File: src/rtl/elelock_ctrl.sv
// Electronic-lock sequencer: collects keypad digits, checks them against the code
// and runs the open-hold and lockout timers. ELELOCK_CODE_CHANGE_EN enables code re-entry while open.
module elelock_ctrl #(
    parameter int unsigned NDIGIT        = 4,
    parameter logic [15:0] INIT_CODE     = 16'h1234,
    parameter int unsigned OPEN_TICKS    = 160,
    parameter int unsigned LOCKOUT_TICKS = 320,
    parameter int unsigned MAX_FAIL      = 3
) (
    input  logic        ck,
    input  logic        reset,
    input  logic        hz32,
    input  logic [3:0]  keycode,
    input  logic        keyenbl,
    output logic        lock,
    output logic        open_led,
    output logic        alarm,
    output logic [15:0] dispbuf,
    output logic [1:0]  state
);

    localparam int unsigned TMAX = (OPEN_TICKS > LOCKOUT_TICKS) ? OPEN_TICKS : LOCKOUT_TICKS;
    localparam int unsigned TW   = $clog2(TMAX + 1);
    localparam int unsigned FW   = $clog2(MAX_FAIL + 1);
    localparam int unsigned CW   = $clog2(NDIGIT + 1);
    localparam int unsigned DW   = 4 * NDIGIT;

    localparam logic [TW-1:0] OPEN_LAST    = TW'(OPEN_TICKS - 1);
    localparam logic [TW-1:0] LOCKOUT_LAST = TW'(LOCKOUT_TICKS - 1);
    localparam logic [CW-1:0] CNT_FULL     = CW'(NDIGIT);
    localparam logic [FW-1:0] FAIL_SAT     = FW'(MAX_FAIL);
    localparam logic [3:0]    KEY_STAR     = 4'd10;
    localparam logic [3:0]    KEY_HASH     = 4'd11;

    typedef enum logic [1:0] {
        ST_LOCKED  = 2'b00,
        ST_OPEN    = 2'b01,
        ST_LOCKOUT = 2'b10
    } state_t;

    state_t        state_q, state_d;
    logic [TW-1:0] timer_q, timer_d;
    logic [FW-1:0] fail_q, fail_d;
    logic [CW-1:0] cnt_q, cnt_d;
    logic          ovf_q, ovf_d;
    logic [15:0]   buf_q, buf_d;
    logic [15:0]   code_q;
    logic          keyenbl_prev, hz32_prev;
    logic          lock_d, open_led_d, alarm_d;
    logic          do_shift, do_clear;

    logic key_evt, tick, digit_evt, star_evt, hash_evt, entry_ok, match;

    // Single-cycle events from the rising edges of the slow inputs
    assign key_evt   = keyenbl & ~keyenbl_prev;
    assign tick      = hz32 & ~hz32_prev;
    assign digit_evt = key_evt && (keycode <= 4'd9);
    assign star_evt  = key_evt && (keycode == KEY_STAR);
    assign hash_evt  = key_evt && (keycode == KEY_HASH);
    assign entry_ok  = (cnt_q == CNT_FULL) && !ovf_q;
    assign match     = entry_ok && (buf_q[DW-1:0] == code_q[DW-1:0]);

`ifdef ELELOCK_CODE_CHANGE_EN
    logic [15:0] code_d;

    always_ff @(posedge ck) begin
        if (reset) code_q <= INIT_CODE;
        else       code_q <= code_d;
    end
`else
    assign code_q = INIT_CODE;
`endif

    // State register and all registered outputs
    always_ff @(posedge ck) begin
        if (reset) begin
            state_q      <= ST_LOCKED;
            timer_q      <= '0;
            fail_q       <= '0;
            cnt_q        <= '0;
            ovf_q        <= 1'b0;
            buf_q        <= '0;
            keyenbl_prev <= 1'b0;
            hz32_prev    <= 1'b0;
            lock         <= 1'b1;
            open_led     <= 1'b0;
            alarm        <= 1'b0;
        end else begin
            state_q      <= state_d;
            timer_q      <= timer_d;
            fail_q       <= fail_d;
            cnt_q        <= cnt_d;
            ovf_q        <= ovf_d;
            buf_q        <= buf_d;
            keyenbl_prev <= keyenbl;
            hz32_prev    <= hz32;
            lock         <= lock_d;
            open_led     <= open_led_d;
            alarm        <= alarm_d;
        end
    end

    // Next-state, timer, counter and buffer logic
    always_comb begin
        state_d  = state_q;
        timer_d  = timer_q;
        fail_d   = fail_q;
        cnt_d    = cnt_q;
        ovf_d    = ovf_q;
        buf_d    = buf_q;
        do_shift = 1'b0;
        do_clear = 1'b0;
`ifdef ELELOCK_CODE_CHANGE_EN
        code_d   = code_q;
`endif

        case (state_q)
            ST_LOCKED: begin
                if (digit_evt) begin
                    do_shift = 1'b1;
                end else if (star_evt) begin
                    do_clear = 1'b1;
                end else if (hash_evt) begin
                    do_clear = 1'b1;
                    if (match) begin
                        state_d = ST_OPEN;
                        timer_d = '0;
                        fail_d  = '0;
                    end else if (32'(fail_q) + 32'd1 >= MAX_FAIL) begin
                        state_d = ST_LOCKOUT;
                        timer_d = '0;
                        fail_d  = FAIL_SAT;
                    end else begin
                        fail_d  = fail_q + FW'(1);
                    end
                end
            end

            ST_OPEN: begin
                // Close wins over any key arriving with the expiring tick
                if (star_evt || (tick && timer_q == OPEN_LAST)) begin
                    state_d  = ST_LOCKED;
                    timer_d  = '0;
                    do_clear = 1'b1;
                end else begin
                    if (tick) timer_d = timer_q + TW'(1);
`ifdef ELELOCK_CODE_CHANGE_EN
                    if (digit_evt) begin
                        do_shift = 1'b1;
                    end else if (hash_evt) begin
                        do_clear = 1'b1;
                        if (entry_ok) begin
                            code_d  = buf_q;
                            timer_d = '0;
                        end
                    end
`endif
                end
            end

            ST_LOCKOUT: begin
                do_clear = 1'b1;
                if (tick) begin
                    if (timer_q == LOCKOUT_LAST) begin
                        state_d = ST_LOCKED;
                        timer_d = '0;
                        fail_d  = '0;
                    end else begin
                        timer_d = timer_q + TW'(1);
                    end
                end
            end

            default: begin
                state_d  = ST_LOCKED;
                timer_d  = '0;
                do_clear = 1'b1;
            end
        endcase

        if (do_clear) begin
            buf_d = '0;
            cnt_d = '0;
            ovf_d = 1'b0;
        end else if (do_shift) begin
            buf_d = {buf_q[11:0], keycode};
            if (cnt_q == CNT_FULL) ovf_d = 1'b1;
            else                   cnt_d = cnt_q + CW'(1);
        end

        lock_d     = (state_d != ST_OPEN);
        open_led_d = (state_d == ST_OPEN);
        alarm_d    = (state_d == ST_LOCKOUT);
    end

    assign dispbuf = buf_q;
    assign state   = state_q;

endmodule

File: config.mk
export PLATFORM = asap7
export DESIGN_NAME = elelock_ctrl
export DESIGN_NICKNAME = d
export VERILOG_FILES = /design/src/rtl/elelock_ctrl.sv
export SDC_FILE = /design/constraint.sdc
export NUM_CORES = 1
export LEC_CHECK = 0
export BUFFER_PORTS_ARGS = -buffer_cell BUFx4_ASAP7_75t_R
export CAP_MARGIN = 20
export CORE_ASPECT_RATIO = 2
export CORE_MARGIN = 1
export CORE_UTILIZATION = 55
export CORNER = BC
export DETAILED_ROUTE_END_ITERATION = 7
export PLACE_DENSITY = 0.9
export SLEW_MARGIN = 20
export SYNTH_ARGS = -nofsm -noshare
export SYNTH_HDL_FRONTEND = slang
export SYNTH_SLANG_ARGS = --single-unit
File: constraint.sdc
# times in ps, capacitances in fF
create_clock -name ck -period 267 [get_ports ck]
set_clock_uncertainty 20 [all_clocks]
set_input_delay 13.35 -clock ck [delete_from_list [all_inputs] [get_ports ck]]
set_output_delay 13.35 -clock ck [all_outputs]
set_load 1 [all_outputs]
**Word-level counts from Yosys, hierarchy flattened**

Index checks and enable logic that the tools add are counted.

- $add $sub $neg: 4
- Order comparisons: 2
- Equality and inequality tests: 18
- Multiplexer cells: 34
- Bitwise operators: 5
- Reduce and logical (&&, ||, !) cells: 15

Operators with widths:

| operator | number |
|---|---|
| two-way mux 9 bit | 9 |
| two-way mux 2 bit | 15 |
| one-hot mux 9 bit (3 select lines) | 1 |
| equality test 16 x 13 -> 1 bit, second input constant | 1 |
| AND reduction 6 bit | 2 |
| != test 2 bit, second input constant | 5 |
| adder 9 x 1 -> 9 bit, second input constant | 1 |
| equality test 9 x 8 -> 1 bit, second input constant | 1 |
| equality test 9 bit, second input constant | 1 |
| equality test 4 bit, second input constant | 2 |
| logical AND 1 bit | 6 |
| two-way mux 1 bit | 6 |
| != test 3 bit, second input constant | 2 |
| one-hot mux 2 bit (3 select lines) | 1 |
| equality test 2 x 1 -> 1 bit, second input constant | 2 |
| equality test 2 bit, second input constant | 2 |
| less-or-equal comparator 4 bit, second input constant | 1 |
| one-hot mux 2 bit (2 select lines) | 1 |
| AND reduction 2 bit | 2 |
| adder 2 x 1 -> 3 bit, second input constant | 1 |
| adder 3 x 1 -> 3 bit, second input constant | 1 |
| equality test 3 bit, second input constant | 1 |
| greater-or-equal comparator 3 x 2 -> 1 bit, second input constant | 1 |
| inverter 1 bit | 3 |
| 9 further kinds | 10 |

- Register bits: 38
- Bits of input ports: 8
- Output and inout bits: 21
- Word-level logic and storage cells: 89

**Logic depth before layout (Yosys ltp)**

Gate-level depths: netlist (run 1).

- Word-level depth: 9
- Mapped depth: 7
- Gate-level depth less buffers: 6

**Least setup slack after synthesis (run 1)**

Ideal clock, no wire load.

- Path type: register -> register
- From: register timer_q[0]
- To: register timer_q[1]
- Setup time: 9.2 ps
- Data arrival time: 216.5 ps
- Data required time: 237.8 ps
- Slack: 21.3 ps
- Cell stages (with the launch flop): 7
- Buffers on the path: 0
- Period minus slack after synthesis: 245.7 ps
- Cells stage by stage: DFFHQNx1 OR5x1 OR5x1 AO32x2 AND2x2 OR3x1 AO32x1

- Word-level cells in the longest chain between the ends: 5
- Elaborated cells between the ends (all ways): 12
- Those cells by class: 1 x add/sub; 3 x eq/ne; 5 x mux; 3 x reduce/logical

Ends and longest elaborated chain:

| item | line | source |
|---|---|---|
| start, declared | 42 | `logic [TW-1:0] timer_q, timer_d;` |
| start signal, assigned | 90 | `timer_q <= timer_d;` |
| branches (longest 5 deep; another with adder 9 x 1 -> 9 bit) | -- |  |

Several ways; the timed one is not identified. The select of a mux whose other input is x is not followed.
A chain may end at the register's enable or synchronous reset.

**Worst setup path in the final report (run 1)**

- From: register timer_q[4]
- To: register timer_q[5]

Same word-level chain as after synthesis.

==> impl_metrics.prom, run 1 <==
# TYPE chip_impl_metric gauge
chip_impl_info{name="crit_path_end_kind",value="flip-flop"} 1
chip_impl_metric{name="vias",unit=""} 2185
chip_impl_metric{name="antenna_left",unit=""} 0
chip_impl_metric{name="vias_per_cell",unit=""} 6.35
chip_impl_metric{name="final_core_util",unit="%"} 70.7
chip_impl_info{name="crit_path_top_delay_cell",value="DFFHQNx1_ASAP7_75t_R"} 1
chip_impl_metric{name="power_switching_share",unit="%"} 23.9
chip_impl_info{name="path_class",value="reg -> reg"} 1
chip_impl_metric{name="ir_worst_vdd",unit="uV"} 7820
chip_impl_metric{name="critical_path_required_time",unit="ps"} 287
chip_impl_metric{name="remaining_drc_errors",unit=""} 0
chip_impl_metric{name="totalNegativeSetupSlack",unit="ps"} 0
chip_impl_metric{name="hold_violations",unit=""} 0
chip_impl_metric{name="hold_bufs_at_cts",unit=""} 14
chip_impl_metric{name="clock_h_tree_levels",unit=""} 2
chip_impl_metric{name="num-nets-final",unit=""} 279
chip_impl_metric{name="cts-root-to-sink-buffers",unit=""} 2
chip_impl_metric{name="report.power.total",unit="uW"} 458
chip_impl_info{name="clk_root_buffer_cell",value="BUFx2_ASAP7_75t_R"} 1
chip_impl_info{name="rsz_0062_raised_after_global_routing",value="no"} 1
chip_impl_metric{name="fp.dieArea",unit="um2"} 84.1
chip_impl_metric{name="timing.critical_path.buf_inv",unit=""} 0
chip_impl_metric{name="fmaxAchievable",unit="GHz"} 4.02
chip_impl_metric{name="top_level_ports",unit=""} 29
chip_impl_metric{name="initial_standard_cell_utilization_of_the_core",unit="%"} 57.0
chip_impl_metric{name="synth.cell_area",unit="um2"} 27.5
chip_impl_metric{name="wire_per_inst",unit="um"} 1.73
chip_impl_info{name="hold_class",value="in -> reg"} 1
chip_impl_metric{name="power_density",unit="nW/um2"} 13400
chip_impl_metric{name="worst_pin_slew",unit="ps"} 68.4
chip_impl_metric{name="synthesis.instances",unit=""} 228
chip_impl_metric{name="synth_fp_nets",unit=""} 236
chip_impl_metric{name="share_seq_of_total_power",unit="%"} 47.8
chip_impl_metric{name="detail_route.first_pass.iterations",unit=""} 3
chip_impl_info{name="most-common-layout-cells",value="40 x INVx1_ASAP7_75t_R, 36 x DFFHQNx1_ASAP7_75t_R, 28 x BUFx4_ASAP7_75t_R"} 1
chip_impl_metric{name="cts_buffers",unit=""} 5
chip_impl_metric{name="rows",unit=""} 36
chip_impl_metric{name="antenna_cells",unit=""} 0
chip_impl_metric{name="die_y",unit="um"} 12.0
chip_impl_metric{name="cts_repair_resize_count",unit=""} 0
chip_impl_metric{name="stdcell_count",unit=""} 344
chip_impl_metric{name="layout-area-overhead-vs-synth",unit="%"} 24.0
chip_impl_metric{name="pin_count_of_the_biggest_net_entering_global_routing",unit=""} 30
chip_impl_metric{name="timing.final.crit_share",unit="%"} 93.2
chip_impl_metric{name="cp.arrival",unit="ps"} 269
chip_impl_info{name="cp-start-kind",value="flip-flop"} 1
chip_impl_metric{name="detailedRoute.firstIterationViolations",unit=""} 45
chip_impl_metric{name="grt_pass1_wl",unit="um"} 961
chip_impl_metric{name="post_synth_num_cell_types",unit=""} 28
chip_impl_metric{name="seq_area_frac_synth",unit="%"} 38.1
chip_impl_metric{name="power.leakage",unit="uW"} 0.0226
chip_impl_metric{name="clk-insertion-delay-late",unit="ps"} 40
chip_impl_metric{name="timing.max_cap.violations",unit=""} 0
chip_impl_metric{name="number_of_i_o_port_buffers",unit=""} 28
chip_impl_metric{name="layout_setup_ws",unit="ps"} 18.1
chip_impl_metric{name="crit_path_max_fanout",unit=""} 6
chip_impl_info{name="cts_tree",value="built"} 1
chip_impl_info{name="leading_cell_type_in_the_layout_fill_and_taps_excluded",value="INVx1_ASAP7_75t_R"} 1
chip_impl_metric{name="cts_setup_buffers",unit=""} 0
chip_impl_metric{name="globalRouteOverflowTotal",unit=""} 0
chip_impl_metric{name="hpwl",unit="um"} 449
chip_impl_metric{name="combPwrFrac",unit="%"} 13.3
chip_impl_metric{name="chipWidth",unit="um"} 7.00
chip_impl_metric{name="first_global_vias",unit=""} 2157
chip_impl_metric{name="relSlewSlack",unit="%"} 78.6
chip_impl_metric{name="internal_power",unit="uW"} 349
chip_impl_metric{name="groute.usage.overall",unit="%"} 8.79
chip_impl_metric{name="pre_cts_ws",unit="ps"} 17.9
chip_impl_metric{name="clkSlewWorstSetupHoldPaths",unit="ps"} 27
chip_impl_metric{name="cts.sinks",unit=""} 36
chip_impl_metric{name="power_dissipated_by_switching_net_loads",unit="uW"} 109
chip_impl_info{name="timing.critical_path.max_delay_family",value="simple AND/OR/NAND/NOR gates"} 1
chip_impl_metric{name="synth_area_per_cell",unit="um2"} 0.121
chip_impl_metric{name="drive_above_1_share",unit="%"} 40.8
chip_impl_metric{name="final_max_slew_violation_count",unit=""} 0
chip_impl_metric{name="power.share.clock",unit="%"} 38.9
chip_impl_metric{name="worst_path_largest_cell_delay",unit="ps"} 46
chip_impl_metric{name="timing.final.setup_violations",unit=""} 0
chip_impl_metric{name="period_needed",unit="ps"} 249
chip_impl_metric{name="ys_seq_elements",unit=""} 36
chip_impl_metric{name="yosys_warns",unit=""} 1
chip_impl_info{name="crit_top_cell",value="OR5x1_ASAP7_75t_R"} 1
chip_impl_info{name="critical_path.cell_chain",value="OR5x1 > OR5x1 > AO32x2 > AND2x2 > OR3x1 > AO32x1"} 1
chip_impl_metric{name="core_region_area",unit="um2"} 48.3
chip_impl_info{name="outcome",value="completed"} 1
chip_impl_metric{name="dp_cells",unit=""} 321
chip_impl_metric{name="gp_routability_congestion",unit=""} 0.579
chip_impl_metric{name="drt-total-wl",unit="um"} 596
kinds of logic after synthesis:
family | count (synthesis) | share of synthesized area [%]
buf+inv | 49 | 9.00
flops | 36 | 38.1
compound gates | 52 | 21.9
xor+xnor | 1 | 0.582
simple gates | 90 | 30.4
worst paths after layout:
check	startpoint	end	slack, ps	depth (start not counted)
setup reg to reg	timer_q[4]	timer_q[5]	18	6
setup / recovery	timer_q[4]	timer_q[5]	18	6
hold / removal	hz32	hz32_prev	8	5
hold reg to reg	ovf_q	ovf_q	31	2
layout make-up:
class | instances | area (um2)
Clock buffer | 7 | 1.04
Sequential cell | 36 | 10.5
Timing Repair Buffer | 45 | 4.13
Clock inverter | 1 | 0.0729
Fill cell | 234 | 14.1
Inverter | 40 | 1.75
Multi-Input combinational cell | 143 | 14.6
Tap cell | 72 | 2.10
sequential cells by signal, indices dropped and copies added, names as in the netlist:
register / cells
fail_q: 2
lock: 1
timer_q: 9
dispbuf: 16
alarm: 1
hz32_prev: 1
state: 1
keyenbl_prev: 1
ovf_q: 1
cnt_q: 3
synth_stat cells, drive strengths merged:
master | count | area, um2
NAND3 | 1 | 0.160
AND5 | 3 | 0.350
OA211 | 21 | 2.45
AOI21 | 5 | 0.583
NOR2 | 2 | 0.175
AND2 | 17 | 1.49
DFFHQN | 36 | 10.5
AO21 | 6 | 0.525
OAI21 | 4 | 0.467
AND4 | 6 | 0.627
OR2 | 7 | 0.671
AND3 | 12 | 1.05
AO32 | 7 | 0.831
XNOR2 | 1 | 0.160
OR3 | 13 | 1.18
AO31 | 1 | 0.233
NAND2 | 23 | 2.01
OA31 | 1 | 0.219
OR5 | 4 | 0.467
INV | 40 | 1.75
OR4 | 2 | 0.204
OA21 | 7 | 0.714
BUF | 9 | 0.729
worst reg2reg max path, delay by kind of cell, from the launching register on:
family | cells | stage delay [ps]
flops | 1 | 46
simple gates | 4 | 125
compound gates | 2 | 59
metal layers:
metal / wire length (um) / GRT usage (%) / vias to the layer above
M2: 182 / 14.2 / 1197
M5: 27 / 4.03 / 0
M6: 0 / 0 / 0
M7: 0 / 0 / -
M1: - / - / 872
M3: 355 / 21.2 / 92
M4: 30 / 2.60 / 24
through the flow:
step	hold WS, ps	cell area (um2)
finish	7.53	34.1
global route	7.37	34.1
global placement	8.87	31.9
detailed placement	8.80	31.9
floorplan	-11.9	27.5
CTS	1.16	34.1
power groups by stage:
stage,combinational [uW],sequential [uW],clock [uW]
detailed placement,56.3,227,0
global placement,56.0,227,0
finish,60.9,219,178
floorplan,37.2,226,0
CTS,60.4,219,178
global route,63.1,219,183
(Power assumes the default switching activity.)
==> run 2: changes to the inputs <==
- GPL_TIMING_DRIVEN: default -> 0
==> impl_metrics.prom, run 2 (same netlist as run 1, synthesis figures left out) <==
# TYPE chip_impl_metric gauge
chip_impl_info{name="outcome",value="completed"} 1
chip_impl_metric{name="initial_standard_cell_utilization_of_the_core",unit="%"} 57.0
chip_impl_metric{name="remaining_drc_errors",unit=""} 0
chip_impl_metric{name="first_global_vias",unit=""} 2187
chip_impl_metric{name="drt-total-wl",unit="um"} 590
chip_impl_metric{name="ir_worst_vdd",unit="uV"} 4640
chip_impl_metric{name="chipWidth",unit="um"} 7.00
chip_impl_metric{name="dp_cells",unit=""} 328
chip_impl_info{name="path_class",value="reg -> reg"} 1
chip_impl_info{name="crit_path_top_delay_cell",value="DFFHQNx1_ASAP7_75t_R"} 1
chip_impl_metric{name="cts.sinks",unit=""} 36
chip_impl_info{name="cp-start-kind",value="flip-flop"} 1
chip_impl_metric{name="num-nets-final",unit=""} 285
chip_impl_metric{name="detailedRoute.firstIterationViolations",unit=""} 39
chip_impl_info{name="crit_path_end_kind",value="flip-flop"} 1
chip_impl_metric{name="timing.max_cap.violations",unit=""} 0
chip_impl_metric{name="globalRouteOverflowTotal",unit=""} 0
chip_impl_metric{name="stdcell_count",unit=""} 350
chip_impl_metric{name="hpwl",unit="um"} 459
chip_impl_metric{name="die_y",unit="um"} 12.0
chip_impl_metric{name="cts_buffers",unit=""} 5
chip_impl_info{name="crit_top_cell",value="OR5x1_ASAP7_75t_R"} 1
chip_impl_metric{name="timing.final.crit_share",unit="%"} 96.0
chip_impl_metric{name="antenna_left",unit=""} 0
chip_impl_metric{name="period_needed",unit="ps"} 256
chip_impl_metric{name="worst_pin_slew",unit="ps"} 45.3
chip_impl_metric{name="relSlewSlack",unit="%"} 85.9
chip_impl_metric{name="fmaxAchievable",unit="GHz"} 3.90
chip_impl_info{name="most-common-layout-cells",value="40 x INVx1_ASAP7_75t_R, 36 x DFFHQNx1_ASAP7_75t_R, 28 x BUFx2_ASAP7_75t_R, 28 x BUFx4_ASAP7_75t_R, 23 x NAND2x1_ASAP7_75t_R"} 1
chip_impl_info{name="leading_cell_type_in_the_layout_fill_and_taps_excluded",value="INVx1_ASAP7_75t_R"} 1
chip_impl_metric{name="fp.dieArea",unit="um2"} 84.1
chip_impl_metric{name="grt_pass1_wl",unit="um"} 962
chip_impl_metric{name="detail_route.first_pass.iterations",unit=""} 2
chip_impl_metric{name="wl_m4",unit="um"} 40
chip_impl_metric{name="clk-insertion-delay-late",unit="ps"} 39
chip_impl_info{name="timing.critical_path.from",value="timer_q[0]"} 1
chip_impl_info{name="hp-start",value="reset"} 1
chip_impl_metric{name="clock_h_tree_levels",unit=""} 2
chip_impl_metric{name="layout-area-overhead-vs-synth",unit="%"} 24.4
chip_impl_metric{name="number_of_i_o_port_buffers",unit=""} 28
chip_impl_metric{name="critical_path_required_time",unit="ps"} 288
chip_impl_metric{name="wire_per_inst",unit="um"} 1.69
chip_impl_metric{name="pin_count_of_the_biggest_net_entering_global_routing",unit=""} 12
chip_impl_metric{name="hold_violations",unit=""} 0
chip_impl_info{name="cts_tree",value="built"} 1
chip_impl_metric{name="clkSlewWorstSetupHoldPaths",unit="ps"} 26
chip_impl_info{name="rsz_0062_raised_after_global_routing",value="no"} 1
chip_impl_metric{name="worst_path_largest_cell_delay",unit="ps"} 51
chip_impl_metric{name="m3_wirelength",unit="um"} 359
chip_impl_info{name="hold_class",value="in -> reg"} 1
chip_impl_metric{name="vias_per_cell",unit=""} 6.44
chip_impl_metric{name="core_region_area",unit="um2"} 48.3
chip_impl_metric{name="gp_routability_congestion",unit=""} 0.588
chip_impl_metric{name="cts_repair_resize_count",unit=""} 0
chip_impl_info{name="r2r_start",value="timer_q[0]"} 1
chip_impl_metric{name="antenna_cells",unit=""} 0
chip_impl_metric{name="drive_above_1_share",unit="%"} 42.1
chip_impl_metric{name="number_of_flip_flops_in_the_largest_register",unit=""} 16
chip_impl_metric{name="vias",unit=""} 2255
chip_impl_metric{name="totalNegativeSetupSlack",unit="ps"} 0
chip_impl_metric{name="rows",unit=""} 36
chip_impl_metric{name="power_density",unit="nW/um2"} 12000
chip_impl_metric{name="cp.arrival",unit="ps"} 278
chip_impl_metric{name="hold_path_stages",unit=""} 5
chip_impl_metric{name="r2r_cells",unit=""} 6
chip_impl_metric{name="final_max_slew_violation_count",unit=""} 0
chip_impl_metric{name="groute.usage.overall",unit="%"} 8.83
chip_impl_metric{name="timing.final.setup_violations",unit=""} 0
chip_impl_metric{name="top_level_ports",unit=""} 29
chip_impl_metric{name="power.leakage",unit="uW"} 0.0225
chip_impl_info{name="clk_root_buffer_cell",value="BUFx2_ASAP7_75t_R"} 1
chip_impl_metric{name="crit_path_max_fanout",unit=""} 6
chip_impl_metric{name="wire_length_on_m2",unit="um"} 173
chip_impl_info{name="critical_path.cell_chain",value="OR5x1 > OR5x1 > AO32x2 > AND2x2 > OR3x1 > AO32x1"} 1
chip_impl_metric{name="cts-root-to-sink-buffers",unit=""} 2
==> run 2: cell types whose count changed in the layout (fill, tap and decap cells not counted), sizes merged <==
cell | before | now
BUF | 52 | 58
==> run 2: worst max-delay path: cells and delay by family, from the launching register on <==
| kind | cells | cell delay [ps] |
|---|---|---|
| AOI/OAI and AO/OA | 2 | 59 |
| and+or+nand+nor | 4 | 126 |
| DFF | 1 | 51 |
==> run 2: final timing paths <==
| check | to | slack, ps |
|---|---|---|
| setup / recovery | timer_q[1] | 11 |
| hold / removal | state[0] | 5 |
| setup reg to reg | timer_q[1] | 11 |
| hold reg to reg | fail_q[1] | 29 |
==> run 2: what timing repair did <==
item / 4_1_cts / 5_1_grt
endpoints found under the hold margin: 13 / 0
hold buffers: 14 / 0
setup buffers: 0 / 0
==> run 2: metrics by stage <==
stage	hold slack [ps]	instance area, um2	utilization, %	setup slack, ps	total power, uW
after floorplan	-11.9	27.5	-	21.3	263
after global placement	9.47	32.5	67.3	8.48	285
after detailed placement	9.35	32.5	67.3	8.18	285
after CTS	4.37	34.3	71.0	12.9	409
after global routing	5.11	34.3	71.0	5.82	417
final	5.40	34.3	71.0	10.7	410
==> run 2: routing by layer <==
metal | global-route usage [%] | vias to the layer above | part of all wire [%]
M1 | - | 884 | -
M2 | 14.5 | 1224 | 29
M3 | 22.1 | 127 | 61
M4 | 2.56 | 20 | 6.8
M5 | 2.70 | 0 | 2.9
M6 | 0 | 0 | 0
M7 | 0 | - | 0
==> run 2: cell type report <==
| type | instances | area, um2 |
|---|---|---|
| fill | 251 | 14.0 |
| clock inverter | 1 | 0.0729 |
| clock buffer | 7 | 0.671 |
| multi-input combinational | 143 | 14.6 |
| sequential | 36 | 10.5 |
| timing repair buffer | 42 | 3.88 |
| tap | 72 | 2.10 |
| buffer | 9 | 0.729 |
| inverter | 40 | 1.75 |
==> run 2: power breakdown <==
part           switching [uW]  internal, uW  leakage (uW)
registers                6.51           212       0.00585
logic                    28.2          34.9        0.0161
clock network            70.8          57.3      0.000538
total                     105           304        0.0225
==> run 3: changes to the inputs <==
- CORE_UTILIZATION: 55 -> 40
- PLACE_DENSITY: 0.9 -> 0.73
- clock period: 267 -> 298 ps (I/O delays scaled with it)
==> impl_metrics.prom, run 3 (same netlist as run 1, synthesis figures left out) <==
# TYPE chip_impl_metric gauge
chip_impl_metric{name="clock_h_tree_levels",unit=""} 2
chip_impl_info{name="outcome",value="completed"} 1
chip_impl_metric{name="num-fill-cells",unit=""} 359
chip_impl_metric{name="timing.final.crit_share",unit="%"} 86.6
chip_impl_metric{name="vias_per_cell",unit=""} 5.93
chip_impl_metric{name="crit_path_max_fanout",unit=""} 6
chip_impl_metric{name="cts.sinks",unit=""} 36
chip_impl_metric{name="wire_per_inst",unit="um"} 1.62
chip_impl_metric{name="grt_pass1_wl",unit="um"} 937
chip_impl_metric{name="clk-insertion-delay-late",unit="ps"} 42
chip_impl_metric{name="fmaxAchievable",unit="GHz"} 3.87
chip_impl_metric{name="die_y",unit="um"} 13.7
chip_impl_metric{name="hold_path_stages",unit=""} 5
chip_impl_metric{name="hpwl",unit="um"} 459
chip_impl_metric{name="layout-area-overhead-vs-synth",unit="%"} 26.4
chip_impl_info{name="most-common-layout-cells",value="40 x INVx1_ASAP7_75t_R, 36 x DFFHQNx1_ASAP7_75t_R, 33 x BUFx4_ASAP7_75t_R"} 1
chip_impl_metric{name="number_of_i_o_port_buffers",unit=""} 28
chip_impl_metric{name="fp.dieArea",unit="um2"} 108
chip_impl_info{name="worst_hold_path.endpoint",value="state[0]"} 1
chip_impl_metric{name="critical_path_required_time",unit="ps"} 319
chip_impl_metric{name="drt-total-wl",unit="um"} 589
chip_impl_info{name="leading_cell_type_in_the_layout_fill_and_taps_excluded",value="INVx1_ASAP7_75t_R"} 1
chip_impl_metric{name="cp.arrival",unit="ps"} 279
chip_impl_metric{name="first_global_vias",unit=""} 2085
chip_impl_info{name="r2r_start",value="timer_q[0]"} 1
chip_impl_metric{name="timing.final.setup_violations",unit=""} 0
chip_impl_metric{name="pin_count_of_the_biggest_net_entering_global_routing",unit=""} 12
chip_impl_metric{name="detail_route.first_pass.iterations",unit=""} 3
chip_impl_metric{name="report.power.total",unit="uW"} 386
chip_impl_metric{name="cts_setup_buffers",unit=""} 0
chip_impl_metric{name="stdcell_area",unit="um2"} 34.8
chip_impl_metric{name="initial_standard_cell_utilization_of_the_core",unit="%"} 40.7
chip_impl_metric{name="layout_setup_ws",unit="ps"} 39.9
chip_impl_info{name="cts_tree",value="built"} 1
chip_impl_metric{name="cts-root-to-sink-buffers",unit=""} 2
chip_impl_metric{name="num-nets-final",unit=""} 285
chip_impl_metric{name="antenna_cells",unit=""} 0
chip_impl_metric{name="r2r_cells",unit=""} 6
chip_impl_metric{name="final_max_slew_violation_count",unit=""} 0
chip_impl_metric{name="core_region_area",unit="um2"} 67.7
chip_impl_metric{name="remaining_drc_errors",unit=""} 0
chip_impl_info{name="clk_root_buffer_cell",value="BUFx4_ASAP7_75t_R"} 1
chip_impl_metric{name="hold_violations",unit=""} 0
chip_impl_metric{name="clkSlewWorstSetupHoldPaths",unit="ps"} 16
chip_impl_info{name="crit_path_end_kind",value="flip-flop"} 1
chip_impl_metric{name="ir_worst_vdd",unit="uV"} 6360
chip_impl_metric{name="drive_above_1_share",unit="%"} 42.1
chip_impl_metric{name="pre_cts_ws",unit="ps"} 37.9
chip_impl_metric{name="globalRouteOverflowTotal",unit=""} 0
chip_impl_metric{name="rows",unit=""} 43
chip_impl_metric{name="chipWidth",unit="um"} 7.87
chip_impl_metric{name="relSlewSlack",unit="%"} 85.4
chip_impl_metric{name="cts_buffers",unit=""} 5
chip_impl_info{name="hold_class",value="in -> reg"} 1
chip_impl_info{name="crit-reg2reg-capture",value="timer_q[6]"} 1
chip_impl_metric{name="timing.max_cap.violations",unit=""} 0
chip_impl_metric{name="period_needed",unit="ps"} 258
chip_impl_metric{name="placedInstanceArea",unit="um2"} 32.9
chip_impl_metric{name="groute.usage.overall",unit="%"} 6.98
chip_impl_metric{name="number_of_flip_flops_in_the_largest_register",unit=""} 16
chip_impl_metric{name="worst_pin_slew",unit="ps"} 46.7
chip_impl_info{name="hp-start",value="reset"} 1
chip_impl_metric{name="vias",unit=""} 2157
chip_impl_info{name="rsz_0062_raised_after_global_routing",value="no"} 1
chip_impl_metric{name="power_density",unit="nW/um2"} 11100
chip_impl_metric{name="setup.reg_to_reg.worst_slack",unit="ps"} 40
chip_impl_metric{name="antenna_left",unit=""} 0
chip_impl_metric{name="power.leakage",unit="uW"} 0.0227
chip_impl_metric{name="detailedRoute.firstIterationViolations",unit=""} 48
chip_impl_info{name="cp-start-kind",value="flip-flop"} 1
chip_impl_info{name="path_class",value="reg -> reg"} 1
chip_impl_metric{name="totalNegativeSetupSlack",unit="ps"} 0
chip_impl_metric{name="gp_routability_congestion",unit=""} 0.554
chip_impl_metric{name="top_level_ports",unit=""} 29
## run 3: report_power, final
part / internal [uW] / switching [uW] / total, uW
Combinational: 31.3 / 24.7 / 56.0
Clock: 68.7 / 64.0 / 133
Sequential: 191 / 5.84 / 197
## run 3: worst max-delay path, cell delays in order (launching register included)
cell and delay [ps]:
DFFHQNx1_ASAP7_75t_R 49, OR5x1_ASAP7_75t_R 47, OR5x1_ASAP7_75t_R 42, AO32x2_ASAP7_75t_R 37, AND2x2_ASAP7_75t_R 18, OR3x1_ASAP7_75t_R 20
AO32x1_ASAP7_75t_R 23
## run 3: how the worst max path moves through the flow
stage | start | to | slack [ps] | depth (start not counted)
after CTS | timer_q[0] | timer_q[6] | 41 | 6
after detailed placement | timer_q[0] | timer_q[1] | 38 | 6
after floorplan | timer_q[0] | timer_q[1] | 52 | 6
after global placement | timer_q[0] | timer_q[1] | 39 | 6
after global routing | timer_q[0] | timer_q[1] | 36 | 6
final | timer_q[0] | timer_q[6] | 40 | 6
## run 3: cell type report
type	instances	area, um2	share of cell area [%]
well taps	86	2.51	7.20
repair buffers	42	3.88	11.1
multi-input cells	143	14.6	41.8
plain buffers	9	0.729	2.09
clock inverters	1	0.0729	0.209
flip-flops and latches	36	10.5	30.2
inverters	40	1.75	5.03
clock buffers	7	0.816	2.35
## run 3: per-stage QoR
| step | hold slack (ps) | utilization (%) | cells |
|---|---|---|---|
| final | 1.69 | 51.4 | 364 |
| after CTS | 0.534 | 51.4 | 364 |
| after global placement | 9.62 | 48.6 | 342 |
| after detailed placement | 9.73 | 48.6 | 342 |
| after global routing | 0.171 | 51.4 | 364 |
| after floorplan | -10.4 | - | 228 |
## run 3: per-layer routing
layer / track usage (%) / routed length [um] / up-vias
M3: 17.1 / 353 / 97
M5: 2.41 / 16 / 0
M6: 0 / 0 / 0
M7: 0 / 0 / -
M4: 2.15 / 34 / 21
M1: - / - / 884
M2: 11.4 / 185 / 1155
## run 3: timing repair
action,in CTS,in global routing
hold buffers,14,0
gates resized for setup,0,0
hold endpoints to repair,13,0
